===== src/rtl/mem_access_stage_pkg.sv =====
// Shared encodings for the memory-access stage: access sizes, FSM states and
// the alignment rule used to decide whether an op may touch memory at all.
package mem_access_stage_pkg;

  // Access size encoding shared by MemRead and MemWrite.
  localparam logic [1:0] SZ_NONE = 2'b00;
  localparam logic [1:0] SZ_WORD = 2'b01;
  localparam logic [1:0] SZ_HALF = 2'b10;
  localparam logic [1:0] SZ_BYTE = 2'b11;

  typedef enum logic {
    MA_IDLE   = 1'b0,
    MA_ACCESS = 1'b1
  } ma_state_e;

  // Halves need an even address, words need a 4-byte aligned address.
  function automatic logic is_misaligned(input logic [1:0] size,
                                         input logic [1:0] addr_lo);
    return ((size == SZ_HALF) && addr_lo[0]) ||
           ((size == SZ_WORD) && (addr_lo != 2'b00));
  endfunction

endpackage


===== src/rtl/mem_access_stage_lane_align.sv =====
// Byte-lane steering for stores and lane extraction plus sign/zero extension
// for loads. Purely combinational; little-endian, lane 0 = bits [7:0].
module mem_lane_align
  import mem_access_stage_pkg::*;
(
  input  logic [1:0]  size,
  input  logic [1:0]  addr_lo,
  input  logic [31:0] wdata,
  input  logic [31:0] rdata,
  input  logic        is_unsigned,
  output logic [3:0]  be,
  output logic [31:0] wdata_o,
  output logic [31:0] rdata_o
);

  logic [7:0]         byte_sel;
  logic [15:0]        half_sel;
  logic signed [7:0]  byte_s;
  logic signed [15:0] half_s;
  logic signed [31:0] byte_sx;
  logic signed [31:0] half_sx;

  // Pick the addressed lane and build both extensions of it.
  always_comb begin
    byte_sel = rdata[{addr_lo, 3'b000} +: 8];
    half_sel = rdata[{addr_lo[1], 4'b0000} +: 16];
    byte_s   = byte_sel;
    half_s   = half_sel;
    byte_sx  = 32'(byte_s);
    half_sx  = 32'(half_s);
  end

  // Size-dependent byte enables, replicated write data and load result.
  always_comb begin
    be      = 4'b1111;
    wdata_o = wdata;
    rdata_o = rdata;
    case (size)
      SZ_BYTE: begin
        be      = 4'b0001 << addr_lo;
        wdata_o = {4{wdata[7:0]}};
        rdata_o = is_unsigned ? {24'h000000, byte_sel} : $unsigned(byte_sx);
      end
      SZ_HALF: begin
        be      = addr_lo[1] ? 4'b1100 : 4'b0011;
        wdata_o = {2{wdata[15:0]}};
        rdata_o = is_unsigned ? {16'h0000, half_sel} : $unsigned(half_sx);
      end
      default: begin
        be      = 4'b1111;
        wdata_o = wdata;
        rdata_o = rdata;
      end
    endcase
  end

endmodule


===== src/rtl/mem_access_stage.sv =====
// Memory stage plus MEM/WB register. Non-memory (and misaligned) ops retire
// one cycle after presentation; aligned loads/stores are captured, run a
// request/ready handshake with data memory, and retire on the ready edge.
module mem_access_stage
  import mem_access_stage_pkg::*;
#(
  parameter int AW = 32
)
(
  input  logic          Clk,
  input  logic          Rst_n,
  input  logic          RegWrite,
  input  logic [1:0]    MemRead,
  input  logic [1:0]    MemWrite,
  input  logic          LoadUnsigned,
  input  logic [63:0]   ALURes,
  input  logic [31:0]   Data2,
  input  logic [4:0]    DST,
  output logic          Stall,
  output logic          MemReq,
  output logic          MemWe,
  output logic [AW-1:0] MemAddr,
  output logic [3:0]    MemBe,
  output logic [31:0]   MemWData,
  input  logic [31:0]   MemRData,
  input  logic          MemReady,
  output logic          RegWriteO,
  output logic [4:0]    DSTO,
  output logic [31:0]   WBDataO,
  output logic          WBValidO,
  output logic          AlignErrO
);

  ma_state_e     state_q, state_d;
  logic [AW-1:0] addr_q, addr_d;
  logic [1:0]    size_q, size_d;
  logic          we_q, we_d;
  logic [31:0]   data2_q, data2_d;
  logic [4:0]    dst_q, dst_d;
  logic          rw_q, rw_d;
  logic          uns_q, uns_d;

  logic          regwrite_o_q, regwrite_o_d;
  logic [4:0]    dst_o_q, dst_o_d;
  logic [31:0]   wbdata_o_q, wbdata_o_d;
  logic          wbvalid_o_q, wbvalid_o_d;
  logic          alignerr_o_q, alignerr_o_d;

  logic [1:0]    in_size;
  logic          in_store;
  logic          in_mem;
  logic          in_mis;
  logic          in_go;
  logic          access;

  logic [3:0]    lane_be;
  logic [31:0]   lane_wdata;
  logic [31:0]   lane_rdata;

  logic          unused_alures_hi;
  assign unused_alures_hi = ^ALURes[63:32];

  // Classify the incoming op; a store overrides any simultaneous load.
  always_comb begin
    in_store = (MemWrite != SZ_NONE);
    in_size  = in_store ? MemWrite : MemRead;
    in_mem   = (in_size != SZ_NONE);
    in_mis   = in_mem && is_misaligned(in_size, ALURes[1:0]);
    in_go    = in_mem && !in_mis;
    access   = (state_q == MA_ACCESS);
  end

  mem_lane_align u_lane_align (
    .size        (size_q),
    .addr_lo     (addr_q[1:0]),
    .wdata       (data2_q),
    .rdata       (MemRData),
    .is_unsigned (uns_q),
    .be          (lane_be),
    .wdata_o     (lane_wdata),
    .rdata_o     (lane_rdata)
  );

  // Upstream holds while an aligned op is being captured or memory is busy.
  always_comb begin
    Stall = (!access && in_go) || (access && !MemReady);
  end

  // Request fields are decoded from the FSM state and the captured op only,
  // so they stay stable for the whole access and drop to zero outside it.
  always_comb begin
    MemReq   = access;
    MemWe    = access && we_q;
    MemAddr  = access ? {addr_q[AW-1:2], 2'b00} : '0;
    MemBe    = access ? (we_q ? lane_be : 4'b1111) : 4'b0000;
    MemWData = (access && we_q) ? lane_wdata : 32'h0;
  end

  // Next-state and write-back logic; anything that does not retire is a bubble.
  always_comb begin
    state_d      = state_q;
    addr_d       = addr_q;
    size_d       = size_q;
    we_d         = we_q;
    data2_d      = data2_q;
    dst_d        = dst_q;
    rw_d         = rw_q;
    uns_d        = uns_q;
    regwrite_o_d = 1'b0;
    dst_o_d      = dst_o_q;
    wbdata_o_d   = wbdata_o_q;
    wbvalid_o_d  = 1'b0;
    alignerr_o_d = 1'b0;
    case (state_q)
      MA_IDLE: begin
        if (in_go) begin
          state_d = MA_ACCESS;
          addr_d  = ALURes[AW-1:0];
          size_d  = in_size;
          we_d    = in_store;
          data2_d = Data2;
          dst_d   = DST;
          rw_d    = RegWrite;
          uns_d   = LoadUnsigned;
        end else begin
          wbvalid_o_d  = 1'b1;
          regwrite_o_d = RegWrite && !in_mis;
          dst_o_d      = DST;
          wbdata_o_d   = ALURes[31:0];
          alignerr_o_d = in_mis;
        end
      end
      MA_ACCESS: begin
        if (MemReady) begin
          state_d      = MA_IDLE;
          wbvalid_o_d  = 1'b1;
          regwrite_o_d = rw_q && !we_q;
          dst_o_d      = dst_q;
          wbdata_o_d   = we_q ? 32'h0 : lane_rdata;
        end
      end
      default: state_d = MA_IDLE;
    endcase
  end

  // State and MEM/WB register; reset abandons any access in flight.
  always_ff @(posedge Clk) begin
    if (!Rst_n) begin
      state_q      <= MA_IDLE;
      addr_q       <= '0;
      size_q       <= SZ_NONE;
      we_q         <= 1'b0;
      data2_q      <= 32'h0;
      dst_q        <= 5'd0;
      rw_q         <= 1'b0;
      uns_q        <= 1'b0;
      regwrite_o_q <= 1'b0;
      dst_o_q      <= 5'd0;
      wbdata_o_q   <= 32'h0;
      wbvalid_o_q  <= 1'b0;
      alignerr_o_q <= 1'b0;
    end else begin
      state_q      <= state_d;
      addr_q       <= addr_d;
      size_q       <= size_d;
      we_q         <= we_d;
      data2_q      <= data2_d;
      dst_q        <= dst_d;
      rw_q         <= rw_d;
      uns_q        <= uns_d;
      regwrite_o_q <= regwrite_o_d;
      dst_o_q      <= dst_o_d;
      wbdata_o_q   <= wbdata_o_d;
      wbvalid_o_q  <= wbvalid_o_d;
      alignerr_o_q <= alignerr_o_d;
    end
  end

  assign RegWriteO = regwrite_o_q;
  assign DSTO      = dst_o_q;
  assign WBDataO   = wbdata_o_q;
  assign WBValidO  = wbvalid_o_q;
  assign AlignErrO = alignerr_o_q;

endmodule


===== config.mk =====
export PLATFORM = ihp-sg13g2
export DESIGN_NAME = mem_access_stage
export DESIGN_NICKNAME = d
export VERILOG_FILES = /design/src/rtl/mem_access_stage_pkg.sv /design/src/rtl/mem_access_stage_lane_align.sv /design/src/rtl/mem_access_stage.sv
export SDC_FILE = /design/constraint.sdc
export NUM_CORES = 1
export LEC_CHECK = 0
export BUFFER_PORTS_ARGS = -buffer_cell sg13g2_buf_2
export CAP_MARGIN = 20
export CORE_MARGIN = 25
export CORE_UTILIZATION = 49
export DETAILED_ROUTE_END_ITERATION = 10
export GPL_TIMING_DRIVEN = 0
export PLACE_DENSITY = 0.8
export SLEW_MARGIN = 20
export SYNTH_ARGS = -nofsm -noshare
export SYNTH_HDL_FRONTEND = slang
export SYNTH_HIERARCHICAL = 1
export SYNTH_SLANG_ARGS = --single-unit

===== constraint.sdc =====
create_clock -name Clk -period 1.56 [get_ports Clk]
set_clock_uncertainty 0.15 [all_clocks]
set_input_delay 0.078 -clock Clk [delete_from_list [all_inputs] [get_ports Clk]]
set_output_delay 0.078 -clock Clk [all_outputs]
set_load 0.02 [all_outputs]

Yosys cells after proc, flatten, opt, wreduce, memory -nomap -nowiden. Cells that the tools add are included.

Register bits: 115. Output and inout port bits: 111. Input bits: 142. Logic and storage cells: 72.

Shifts and indexed selects: 3. Bitwise operators: 2. Reduce and logical (&&, ||, !) cells: 21. Muxes and demuxes: 27. Equal/unequal tests: 6.

Operator list (number): $mux W32 (7); $pmux W32 S2 (3); $shiftx A32 B6 Y16 (1); $shiftx A32 B6 Y8 (1); $mux W4 (3); $mux W5 (2); $pmux W5 S2 (1); $logic_and A1 B1 Y1 (9); $pmux W4 S2 (1); $eq A2 B2 Y1 const B (3); $mux W1 (6); $pmux W1 S2 (3); $reduce_bool A2 Y1 (3); $logic_not A1 Y1 (4); $ne A2 B2 Y1 const B (2); $reduce_and A2 Y1 (2); $shl A1 B2 Y4 const A (1); $reduce_or A3 Y1 (1); $eq A2 B1 Y1 const B (1); $logic_or A1 B1 Y1 (2); $mux W2 (1); $not A1 Y1 (2).

Depth between registers and ports, before layout. Gate-level depths: netlist of the first run.

Word-level depth: 10. Depth in mapped cells: 10. Depth with buffers taken out: 7.

By module. The synthesis of the first run kept the hierarchy.

By module, submodules not included: mem_access_stage (times used 1, area each 11864.3 µm², sequential area each 5633.7 µm², cells each 684); mem_lane_align (times used 1, area each 2286.1 µm², sequential area each 0.0 µm², cells each 210).

Worst setup path after synthesis of the first run. Ideal clock, no wire load.

Path type: reg-to-reg. Start: register addr_q[1]. End: register wbdata_o_q[17], in the netlist WBDataO[17]. Cell stages (with the launch flop): 11. Path buffers: 3. Period minus slack after synthesis: 1.304 ns. Required time: 1.272 ns. Setup time: 0.138 ns. Data arrival time: 1.016 ns. Setup slack: 0.256 ns. Cell sequence: dfrbpq_1 buf_8 mux2_1 nand3_1 buf_8 buf_16 nand4_1 inv_1 o21ai_1 o21ai_1 a221oi_1.

Word-level cells in the longest chain between the ends: 6. Elaborated cells between the ends (all ways): 8. Those cells by class: 2 x shift; 6 x mux.

Ends and longest elaborated chain: start, declared (line mem_access_stage.sv:35) `logic [AW-1:0] addr_q, addr_d;`; start signal, assigned (line mem_access_stage.sv:164) `addr_q <= addr_d;`; $shiftx A32 B6 Y16 or $shiftx A32 B6 Y8 (tied branches) (line mem_access_stage_lane_align.sv:26, mem_access_stage_lane_align.sv:25); $mux W32 (on tied branches) (line mem_access_stage_lane_align.sv:47, mem_access_stage_lane_align.sv:42); $pmux W32 S2 (*) (line mem_access_stage_lane_align.sv:38) `case (size)`; net lane_rdata[17] (line mem_access_stage.sv:58) `logic [31:0] lane_rdata;`; $mux W32 (*) (line mem_access_stage.sv:139) `wbdata_o_d = we_q ? 32'h0 : lane_rdata;`; $mux W32 (*) (line mem_access_stage.sv:134) `if (MemReady) begin`; $pmux W32 S2 (*) (line mem_access_stage.sv:114) `case (state_q)`; end signal, assigned (line mem_access_stage.sv:173) `wbdata_o_q <= wbdata_o_d;`; end, declared (line mem_access_stage.sv:45) `logic [31:0] wbdata_o_q, wbdata_o_d;`.

The timed path passes the listed nets; every way through them passes the cells marked *. The select of a mux whose other input is x is not followed. A chain may end at the register's enable or synchronous reset.

Worst setup path after layout of the first run.
Start: register addr_q[1]. End: register wbdata_o_q[28], in the netlist WBDataO[28].

The elaborated chain is that of the path after synthesis.

==> impl_results.md, run 1 <==
* Hold Path Origin: MemRData[6]
* Net switching power at 2490 uW
* Vias/cell at between 5 and 6
* First-pass GRT wire length at roughly 66000 um
* Largest area contributor in the netlist: dfrbpq_1
* RR Endpoint: WBDataO[28]$_SDFFE_PN0P_
* DP HPWL at 33100 um
* Commonest cells after routing, fill and taps aside: buf_2, and2_1, buf_1, tiehi, dfrbpq_1
* Mapped Area at roughly 14000 um^2
* GP Congestion at a little under 0.6
* Fin Setup TNS at -0.396 ns
* GRT Util Overall at approximately an eighth
* Sw Share at 22.1%
* Req. time, crit path at 1.63 ns
* Area Growth Syn to Fin at 58.4%
* Grt total ovfl at 0
* WHS Endpoint: WBDataO[6]$_SDFFE_PN0P_
* Slew HR at 88.7%
* Period utilisation layout at 104%
* Die W at 220 um
* DIE AREA at about 48000 um^2
* Pins over their fanout limit at 1
* RSZ-0062 raised after global routing: yes
* # rows at 44
* Type of the worst setup path: reg2reg
* Wire per inst at roughly 32 um
* DRC viols at 0
* Iter 0 DRT Violations at 834
* Cell count after synthesis at 894
* Routed Antenna Nets at 0
* Syn_area_per_cell at 15.8 um^2
* Max Freq at ~620 MHz
* CTS tree: built
* Yosys reg bits at 115
* Chip height at about 220 um
* Initial antenna violation count at 0
* CTS H-tree lvls at 5
* Peak supply drop at 7.12 mV
* DR WL Metal3 at 19600 um
* Power per standard cell area at 503 nW/um^2
* Routed wl Metal4 at 3740 um
* Drt pass-1 iters at 6
* Later-pin clock latency in the skew report at roughly 0.37 ns
* Ys Warns at 4
* Critical Path Fanout Max at 7
* I/O pin count at 253
* Crit path DAT at 1.70 ns
* Pint at 8780 uW
* Vias in the first global route at 8495
* # port buffers at 215
* Number of max-cap violations at 0
* Final hold violations at 0
* CP Capture Type: flip-flop
* Clock Power Share at 38.5%
* # diodes at 0
* Initial core utilization at 50.2%
* Max-slew violation count at 0
* Ratio of cells with drive above 1 in the final layout at 30.1%
* Largest net degree at the start of global routing at 17
* Seq/Total Area, Yosys at about 40%
* CTS Buf Count at 49
* Commonest non-fill, non-tap cell in the layout: buf_2
* Layout Utilization at 79.5%
* Hold depth at 7
* LEAKAGE at 0.629 uW
* R2r setup slk at -0.06 ns
* Min Tclk post-route at 1.62 ns
* Clock sinks at 115
* Vias post-DR at 8877
* WL Metal2 at 24200 um
* Reg2Reg Launch Point: addr_q[1]$_SDFFE_PN0P_
* Gate power share at 21.4%
* CTS max path bufs at 3
* Top cells by area, synth: dfrbpq_1, and2_1, mux2_2
* Final worst slack at -0.0636 ns
* Critical Path Source Type: flip-flop
* Status: complete, but fails checks
* Tapcells inserted at 0
* Hold Path Class: in2reg
* Total Nets Final at 1635
* Worst r2r path cells at 12
* Root Buffer: buf_8
* Synth top area share at roughly 40%
* Final setup fails at 15
* Clock-pin slew on the worst setup and hold paths at 0.02 ns
* Library cells used by synthesis at 32
* Routed wire length at between 40000 and 50000 um
* Violated checks: max-fanout violations, negative setup slack
* Worst slew pin tran at 0.284 ns
* Flop pwr share at approximately 40%
* Core area at 28200 um^2
-- cell usage after synthesis (all sizes together) --
cell type and n:
nand4 25, nor2b 10, tielo 1, inv 83
a22oi 2, nor2 12, mux2 98, nand3b 8
nor4 2, a21o 10, buf 96, a221oi 40
nand2 34, o21ai 82, nand2b 12, tiehi 1
and2 211, or2 1, nand3 25, and3 2
dfrbpq 115, a21oi 24
-- power groups by stage --
stage	sequential, uW	clock [uW]	combinational [uW]
global route	4540	4500	2550
detailed placement	4530	0	1820
CTS	4510	4310	2170
finish	4520	4340	2410
global placement	4520	0	1690
floorplan	4560	0	1140
-- per-stage QoR --
stage,setup WS (ns),hold WS [ns],cells,area (um^2),total power (uW)
3_5_place_dp,-0.643,0.137,1296,17500,6350
2_1_floorplan,0.256,0.0373,1009,15000,5700
5_1_grt,-0.136,0.0316,1504,22400,11600
4_1_cts,0.00273,0.000114,1469,21400,11000
3_3_place_gp,0.00983,0.131,1224,16900,6210
6_report,-0.0636,0.0206,1504,22400,11300
-- critical path, cell delays in order (launching register included) --
cell      delay (ns)
dfrbpq_2        0.20
buf_8           0.10
mux2_1          0.16
nand3_1         0.14
buf_8           0.12
buf_16          0.07
buf_16          0.07
buf_1           0.07
nand4_1         0.04
inv_1           0.04
o21ai_1         0.10
o21ai_1         0.07
a221oi_1        0.13
-- flip-flops by register name, summed over array words and instances, names as in the netlist --
register	flops
RegWriteO	1
WBDataO	32
AlignErrO	1
WBValidO	1
size_q	2
data2_q	32
DSTO	5
addr_q	32
MemReq	1
uns_q	1
rw_q	1
dst_q	5
we_q	1
-- worst max-delay path by stage --
| stage | start | end | slack, ns | cells after the start |
|---|---|---|---|---|
| 2_1_floorplan | addr_q[1]$_SDFFE_PN0P_ | WBDataO[17]$_SDFFE_PN0P_ | 0.26 | 10 |
| 3_3_place_gp | MemReq$_SDFF_PN0_ | MemAddr[4] | 0.01 | 6 |
| 3_5_place_dp | MemWrite[0] | dst_q[3]$_SDFFE_PN0P_ | -0.64 | 10 |
| 4_1_cts | addr_q[1]$_SDFFE_PN0P_ | WBDataO[28]$_SDFFE_PN0P_ | 0.003 | 12 |
| 5_1_grt | addr_q[1]$_SDFFE_PN0P_ | WBDataO[30]$_SDFFE_PN0P_ | -0.14 | 11 |
| 6_report | addr_q[1]$_SDFFE_PN0P_ | WBDataO[28]$_SDFFE_PN0P_ | -0.06 | 12 |
-- cells by family after synthesis --
kind of cell,count (synthesis),share of synthesized area (%)
AND/OR/NAND/NOR,342,22.1
buffers and inverters,179,12.7
AO/OA/AOI/OAI,158,12.0
flip-flops,115,39.8
multiplexers,98,13.3
other,2,0.103
-- cell type report --
type | count | area [um^2]
Clock inverter | 13 | 70.8
Fill cell | 1020 | 5770
Tie cell | 117 | 849
Clock buffer | 49 | 1500
Multi-Input combinational cell | 598 | 6810
Timing Repair Buffer | 437 | 5460
Buffer | 92 | 1620
Inverter | 83 | 461
Sequential cell | 115 | 5640
-- layer usage --
metal | part of all wire [%] | GRT usage, %
Metal3 | 41 | 18.2
Metal2 | 51 | 31.9
Metal5 | 0.044 | 0
Metal4 | 7.9 | 0.666
-- what timing repair did --
action / 4_1_cts / 5_1_grt
resized for setup: 108 / 80
hold buffers: 97 / 0
endpoints found under the hold margin: 113 / 0
setup endpoints to repair: 153 / 103
cloned: 0 / 0
pin swaps: 12 / 30
setup buffers: 15 / 40
Note: power is estimated with default switching activity, not from simulation.
==> run 2: changes to the inputs <==
--- a/config.mk
+++ b/config.mk
@@ -9,11 +9,12 @@
 export CAP_MARGIN = 20
 export CORE_MARGIN = 25
 export CORE_UTILIZATION = 49
+export CTS_CLUSTER_DIAMETER = 100
 export DETAILED_ROUTE_END_ITERATION = 10
 export GPL_TIMING_DRIVEN = 0
-export PLACE_DENSITY = 0.8
+export PLACE_DENSITY = 0.82
+export RECOVER_POWER = 25
 export SLEW_MARGIN = 20
 export SYNTH_ARGS = -nofsm -noshare
 export SYNTH_HDL_FRONTEND = slang
-export SYNTH_HIERARCHICAL = 1
 export SYNTH_SLANG_ARGS = --single-unit
==> impl_results.md, run 2 <==
* Clock-pin slew on the worst setup and hold paths at roughly 0.030 ns
* Critical path's top delay family: buffers and inverters
* Root Buffer: buf_8
* CTS Buf Count at between 40 and 50
* Flop pwr share at 39.7%
* # diodes at 0
* Number of max-cap violations at 0
* Finished Layout Cells at around 1.4k
* Largest net degree at the start of global routing at 17
* Slew HR at 86.4%
* Commonest cells after routing, fill and taps aside: buf_2, tiehi, buf_1, dlygate4sd3_1, dfrbpq_1
* Crit-path most repeated cell: buf_8
* Pins over their fanout limit at 1
* Peak supply drop at 9.76 mV
* Mapped Area at 12500 um^2
* Dpl cells at 1161
* Cell count after synthesis at 774
* Total Nets Final at 1512
* Library cells used by synthesis at 32
* Most used flip-flop cell after synthesis: dfrbpq_1
* Final worst slack at -0.136 ns
* Critical Path Source Type: flip-flop
* Ratio of cells with drive above 1 in the final layout at 26.8%
* Gate power share at about a fifth
* Layout Utilization at a little under nine tenths
* Critical Path Fanout Max at 8
* Hold Path Class: in2reg
* CTS max path bufs at 3
* Vias in the first global route at 8266
* I/O pin count at 253
* Min Tclk post-route at 1.70 ns
* Largest area contributor in the netlist: dfrbpq_1
* CTS tree: built
* Routed wire length at 56800 um
* Top cells by area, synth: dfrbpq_1, mux2_1, and2_1
* Clock sinks at 115
* # port buffers at about 220
* Crit path buf inv count at 6
* Area Growth Syn to Fin at 68.2%
* Final setup fails at 102
* CTS H-tree lvls at 5
* Violated checks: max-fanout violations, negative setup slack
* Top-count cell post-synth: dfrbpq_1
* Vias/cell at 6.83
* Core area at 24600 um^2
* Iter 0 DRT Violations at between 1k and 1.5k
* Req. time, crit path at ~1.6 ns
* Yosys reg bits at 115
* DIE AREA at 44000 um^2
* Finished Cell Area at 21000 um^2
* DP HPWL at approximately 30000 um
* GP Congestion at between 0.5 and 0.6
* Commonest non-fill, non-tap cell in the layout: buf_2
* Seq/Total Area, Yosys at 45.1%
* Total power at 11400 uW
* First-pass GRT wire length at 68600 um
* Ys Warns at 1
* Pint at 8640 uW
* CP Capture Type: flip-flop
* Clock Power Share at 39.2%
* RSZ-0062 raised after global routing: yes
* Cell Chain, Critical Path: buf_1 > nor3_2 > a221oi_1 > buf_2 > buf_8 > nand2b_2 > buf_8 > buf_4 > buf_8 > o21ai_1
* Net switching power at 2720 uW
* Tapcells inserted at 0
* Synth top cells by count: dfrbpq_1, and2_1, mux2_1
* Final hold violations at 0
* Slowest library cell on the worst path: dfrbpq_2
* GRT Util Overall at ~14%
* Max-slew violation count at 0
* Crit path DAT at 1.76 ns
* Max Freq at 590 MHz
* DRC viols at 0
* Chip height at 210 um
* Synth top area share at 45.1%
* # rows at 41
* LEAKAGE at about 0.5 uW
* Type of the worst setup path: reg2reg
* Die W at 210 um
* Worst slew pin tran at 0.342 ns
* Power per standard cell area at ~540 nW/um^2
* Wire per inst at 41.1 um
* Worst path max stage delay at 0.24 ns
* Later-pin clock latency in the skew report at about 0.38 ns
* Sw Share at a little under a quarter
* Status: complete, but fails checks
* Syn_area_per_cell at 16.2 um^2
* Drt pass-1 iters at 7
* Routed Antenna Nets at 0
* Initial antenna violation count at 0
* Grt total ovfl at 0
* Vias post-DR at 9429
* Period utilisation layout at 109%
* Initial core utilization at 50.8%
* DP Area at 15700 um^2
## run 2: per-layer routing
metal / vias up / track usage, % / wire [um]
Metal5: - / 0 / 455
Metal4: 96 / 3.81 / 10500
Metal3: 1138 / 19.5 / 21000
Metal2: 4410 / 34.9 / 24800
Metal1: 3785 / - / -
## run 2: worst register-to-register path: cells and delay by family, from the launching register on
family	cells	stage delay, ns
DFF	1	0.24
buffers and inverters	6	0.60
AOI/OAI and AO/OA	2	0.33
and+or+nand+nor	2	0.22
## run 2: path summary, 6_finish.rpt
path                            from                       end  slack, ns  cells after the start
max                MemReq$_SDFF_PN0_  WBDataO[16]$_SDFFE_PN0P_      -0.14                     10
min                            Rst_n         rw_q$_SDFFE_PN0P_       0.06                      4
max reg2reg        MemReq$_SDFF_PN0_  WBDataO[16]$_SDFFE_PN0P_      -0.14                     10
min reg2reg  WBDataO[5]$_SDFFE_PN0P_   WBDataO[5]$_SDFFE_PN0P_       0.16                      2
## run 2: layout make-up
class                   instances  area, um^2
multi-input cells             544        6030
flip-flops and latches        115        5640
repair buffers                435        5620
fillers                       657        3590
clock buffers                  49        1500
plain buffers                  57        1020
tie cells                     117         849
inverters                      51         296
clock inverters                13        70.8
## run 2: what timing repair did
item	CTS	global route
endpoints found under the hold margin	113	0
hold buffers	114	0
cloned	0	0
pin swaps	7	19
gates resized for setup	120	123
endpoints found under the setup margin	159	148
setup buffers	15	35
## run 2: kinds of logic after synthesis
family | after synthesis | share of synthesized area [%]
AOI/OAI and AO/OA | 157 | 12.6
buffers and inverters | 113 | 8.16
DFF | 115 | 45.1
muxes | 85 | 12.7
other | 2 | 0.116
and+or+nand+nor | 302 | 21.5
## run 2: power groups by stage
stage | registers, uW | clock network, uW | logic [uW]
detailed placement | 4490 | 0 | 1580
CTS | 4480 | 4290 | 1960
floorplan | 4520 | 0 | 967
finish | 4510 | 4450 | 2400
global route | 4520 | 4580 | 2480
global placement | 4480 | 0 | 1480
## run 2: metrics by stage
stage / TNS, ns / hold WS (ns) / setup WS (ns)
finish: -3.22 / 0.0593 / -0.136
global route: -8.03 / 0.0435 / -0.160
CTS: -0.126 / 0.00765 / -0.0135
detailed placement: -39.12 / 0.137 / -0.596
global placement: -3.06 / 0.122 / -0.174
floorplan: 0 / 0.0413 / 0.144
==> run 3: changes to the inputs <==
--- a/config.mk
+++ b/config.mk
@@ -12,9 +12,10 @@
 export CTS_CLUSTER_DIAMETER = 100
 export DETAILED_ROUTE_END_ITERATION = 10
 export GPL_TIMING_DRIVEN = 0
-export PLACE_DENSITY = 0.82
+export PLACE_DENSITY = 0.8
 export RECOVER_POWER = 25
 export SLEW_MARGIN = 20
 export SYNTH_ARGS = -nofsm -noshare
 export SYNTH_HDL_FRONTEND = slang
+export SYNTH_HIERARCHICAL = 1
 export SYNTH_SLANG_ARGS = --single-unit
==> impl_results.md, run 3 (synthesis gave the netlist of run 1 again) <==
* WHS Endpoint: WBDataO[27]$_SDFFE_PN0P_
* Fin Setup TNS at -0.601 ns
* Commonest cells after routing, fill and taps aside: and2_1, buf_2, buf_1, tiehi, dfrbpq_1
* Largest net degree at the start of global routing at 17
* Hold Path Origin: MemRData[27]
* DR WL Metal3 at 19500 um
* Top Layer Used: Metal5
* Type of the worst setup path: reg2reg
* Iter 0 DRT Violations at ~790
* CTS Buf Count at 49
* Register area at ~5600 um^2
* Req. time, crit path at 1.63 ns
* Slowest library cell on the worst path: dfrbpq_2
* LEAKAGE at about 0.63 uW
* Vias in the first global route at about 8.5k
* Vias/cell at 5.95
* DRC viols at 0
* GP Congestion at 0.593
* Worst r2r path cells at 12
* Pins over their fanout limit at 1
* DIE AREA at 48400 um^2
* Number of max-cap violations at 0
* Total Nets Final at ~1.6k
* RR Endpoint: WBDataO[28]$_SDFFE_PN0P_
* # rows at 44
* Area Growth Syn to Fin at 57.9%
* Initial core utilization at around half
* Grt total ovfl at 0
* Finished Layout Cells at between 1.5k and 2k
* Peak supply drop at 7.09 mV
* Dpl cells at 1296
* Routed wl Metal4 at 3620 um
* Root Buffer: buf_8
* Clock sinks at approximately 120
* Hold depth at 7
* First-pass GRT wire length at 65800 um
* Critical Path Source Type: flip-flop
* CTS max path bufs at 3
* Violated checks: max-fanout violations, negative setup slack
* Later-pin clock latency in the skew report at 0.37 ns
* Ratio of cells with drive above 1 in the final layout at 27.4%
* Worst path max stage delay at 0.20 ns
* Routed wire length at around 47000 um
* Final hold violations at 0
* Cell Chain, Critical Path: buf_8 > mux2_1 > nand3_1 > buf_8 > buf_16 > buf_16 > buf_1 > nand4_1 > inv_1 > o21ai_1 > o21ai_1 > a221oi_1
* Fill cells at 1051
* CTS tree: built
* Min Tclk post-route at around 1.6 ns
* Slew HR at 88.9%
* Total power at 11200 uW
* Finished Cell Area at 22300 um^2
* Max-slew violation count at 0
* Reg2Reg Launch Point: addr_q[1]$_SDFFE_PN0P_
* Final worst slack at -0.0604 ns
* Tapcells inserted at 0
* Commonest non-fill, non-tap cell in the layout: and2_1
* Critical path's top delay family: buffers and inverters
* # port buffers at 215
* Layout Utilization at 79.3%
* Wire per inst at between 30 and 40 um
* Max Freq at 617 MHz
* Initial antenna violation count at 0
* GRT Util Overall at 12.3%
* Status: complete, but fails checks
* Core area at ~28000 um^2
* CP Capture Type: flip-flop
* Critical Path Fanout Max at 7
* Worst slew pin tran at 0.279 ns
* # diodes at 0
* DP Area at 17500 um^2
* R2r setup slk at -0.06 ns
* Area occupied by multi-input gates at 6810 um^2
* Routed Antenna Nets at 0
* Die W at 220 um
* Vias post-DR at between 8k and 9k
* DP HPWL at about 33000 um
* Final setup fails at 27
* Period utilisation layout at 104%
* I/O pin count at roughly 250
* WL Metal2 at 24200 um
* Drt pass-1 iters at 4
* Chip height at 220 um
* Crit path DAT at 1.69 ns
* Power per standard cell area at 503 nW/um^2
* RSZ-0062 raised after global routing: yes
* Hold Path Class: in2reg
* Clock-pin slew on the worst setup and hold paths at 0.02 ns
* CTS H-tree lvls at 5
* Crit path buf inv count at 6
==> run 3: cell count changes in the layout (fill, tap and decap cells not counted), sizes merged, moves of 15 or more <==
cell	change
and2	+102
buf	+53
a221oi	+34
inv	+32
nand2	-29
nand4	+22
nor2b	-20
a21o	-18
dlygate4sd3	-17
mux2	+15
==> run 3: tightest hold or removal path: cells and delay by family <==
| family | cells | cell delay (ns) |
|---|---|---|
| AOI/OAI and AO/OA | 3 | 0.16 |
| and+or+nand+nor | 2 | 0.14 |
| buffers and inverters | 2 | 0.12 |
==> run 3: worst max-delay path by stage <==
stage,from,to,slack [ns],cells past startpoint
2_1_floorplan,addr_q[1]$_SDFFE_PN0P_,WBDataO[17]$_SDFFE_PN0P_,0.26,10
3_3_place_gp,MemReq$_SDFF_PN0_,MemAddr[4],0.01,6
3_5_place_dp,MemWrite[0],dst_q[3]$_SDFFE_PN0P_,-0.64,10
4_1_cts,addr_q[1]$_SDFFE_PN0P_,WBDataO[28]$_SDFFE_PN0P_,0.003,12
5_1_grt,addr_q[1]$_SDFFE_PN0P_,WBDataO[30]$_SDFFE_PN0P_,-0.14,11
6_report,addr_q[1]$_SDFFE_PN0P_,WBDataO[28]$_SDFFE_PN0P_,-0.06,12
==> run 3: what timing repair did <==
action,in CTS,in global routing
gates resized for setup,108,80
setup endpoints to repair,153,103
hold buffers,97,0
endpoints found under the hold margin,113,0
pin swaps,12,30
setup buffers,15,40
==> run 3: cell type report <==
cell class / instances / area share [%]
Tie cell: 117 / 3.80
Timing Repair Buffer: 437 / 24.1
Clock inverter: 13 / 0.317
Sequential cell: 115 / 25.2
Buffer: 92 / 7.24
Inverter: 83 / 2.06
Multi-Input combinational cell: 598 / 30.5
Clock buffer: 49 / 6.73
==> run 3: layer usage <==
layer / up-vias / track usage (%)
Metal1: 4175 / -
Metal2: 4262 / 31.9
Metal3: 512 / 18.2
Metal4: 6 / 0.666
Metal5: - / 0
==> run 3: stage by stage <==
stage	hold slack (ns)	setup slack, ns
4_1_cts	0.000114	0.00273
3_5_place_dp	0.137	-0.643
3_3_place_gp	0.131	0.00983
5_1_grt	0.0316	-0.136
6_report	0.0284	-0.0604
2_1_floorplan	0.0373	0.256
==> run 3: report_power, final <==
group          internal, uW  switching (uW)
logic                  1310            1080
registers              4380             136
clock network          3060            1280
total                  8750            2490
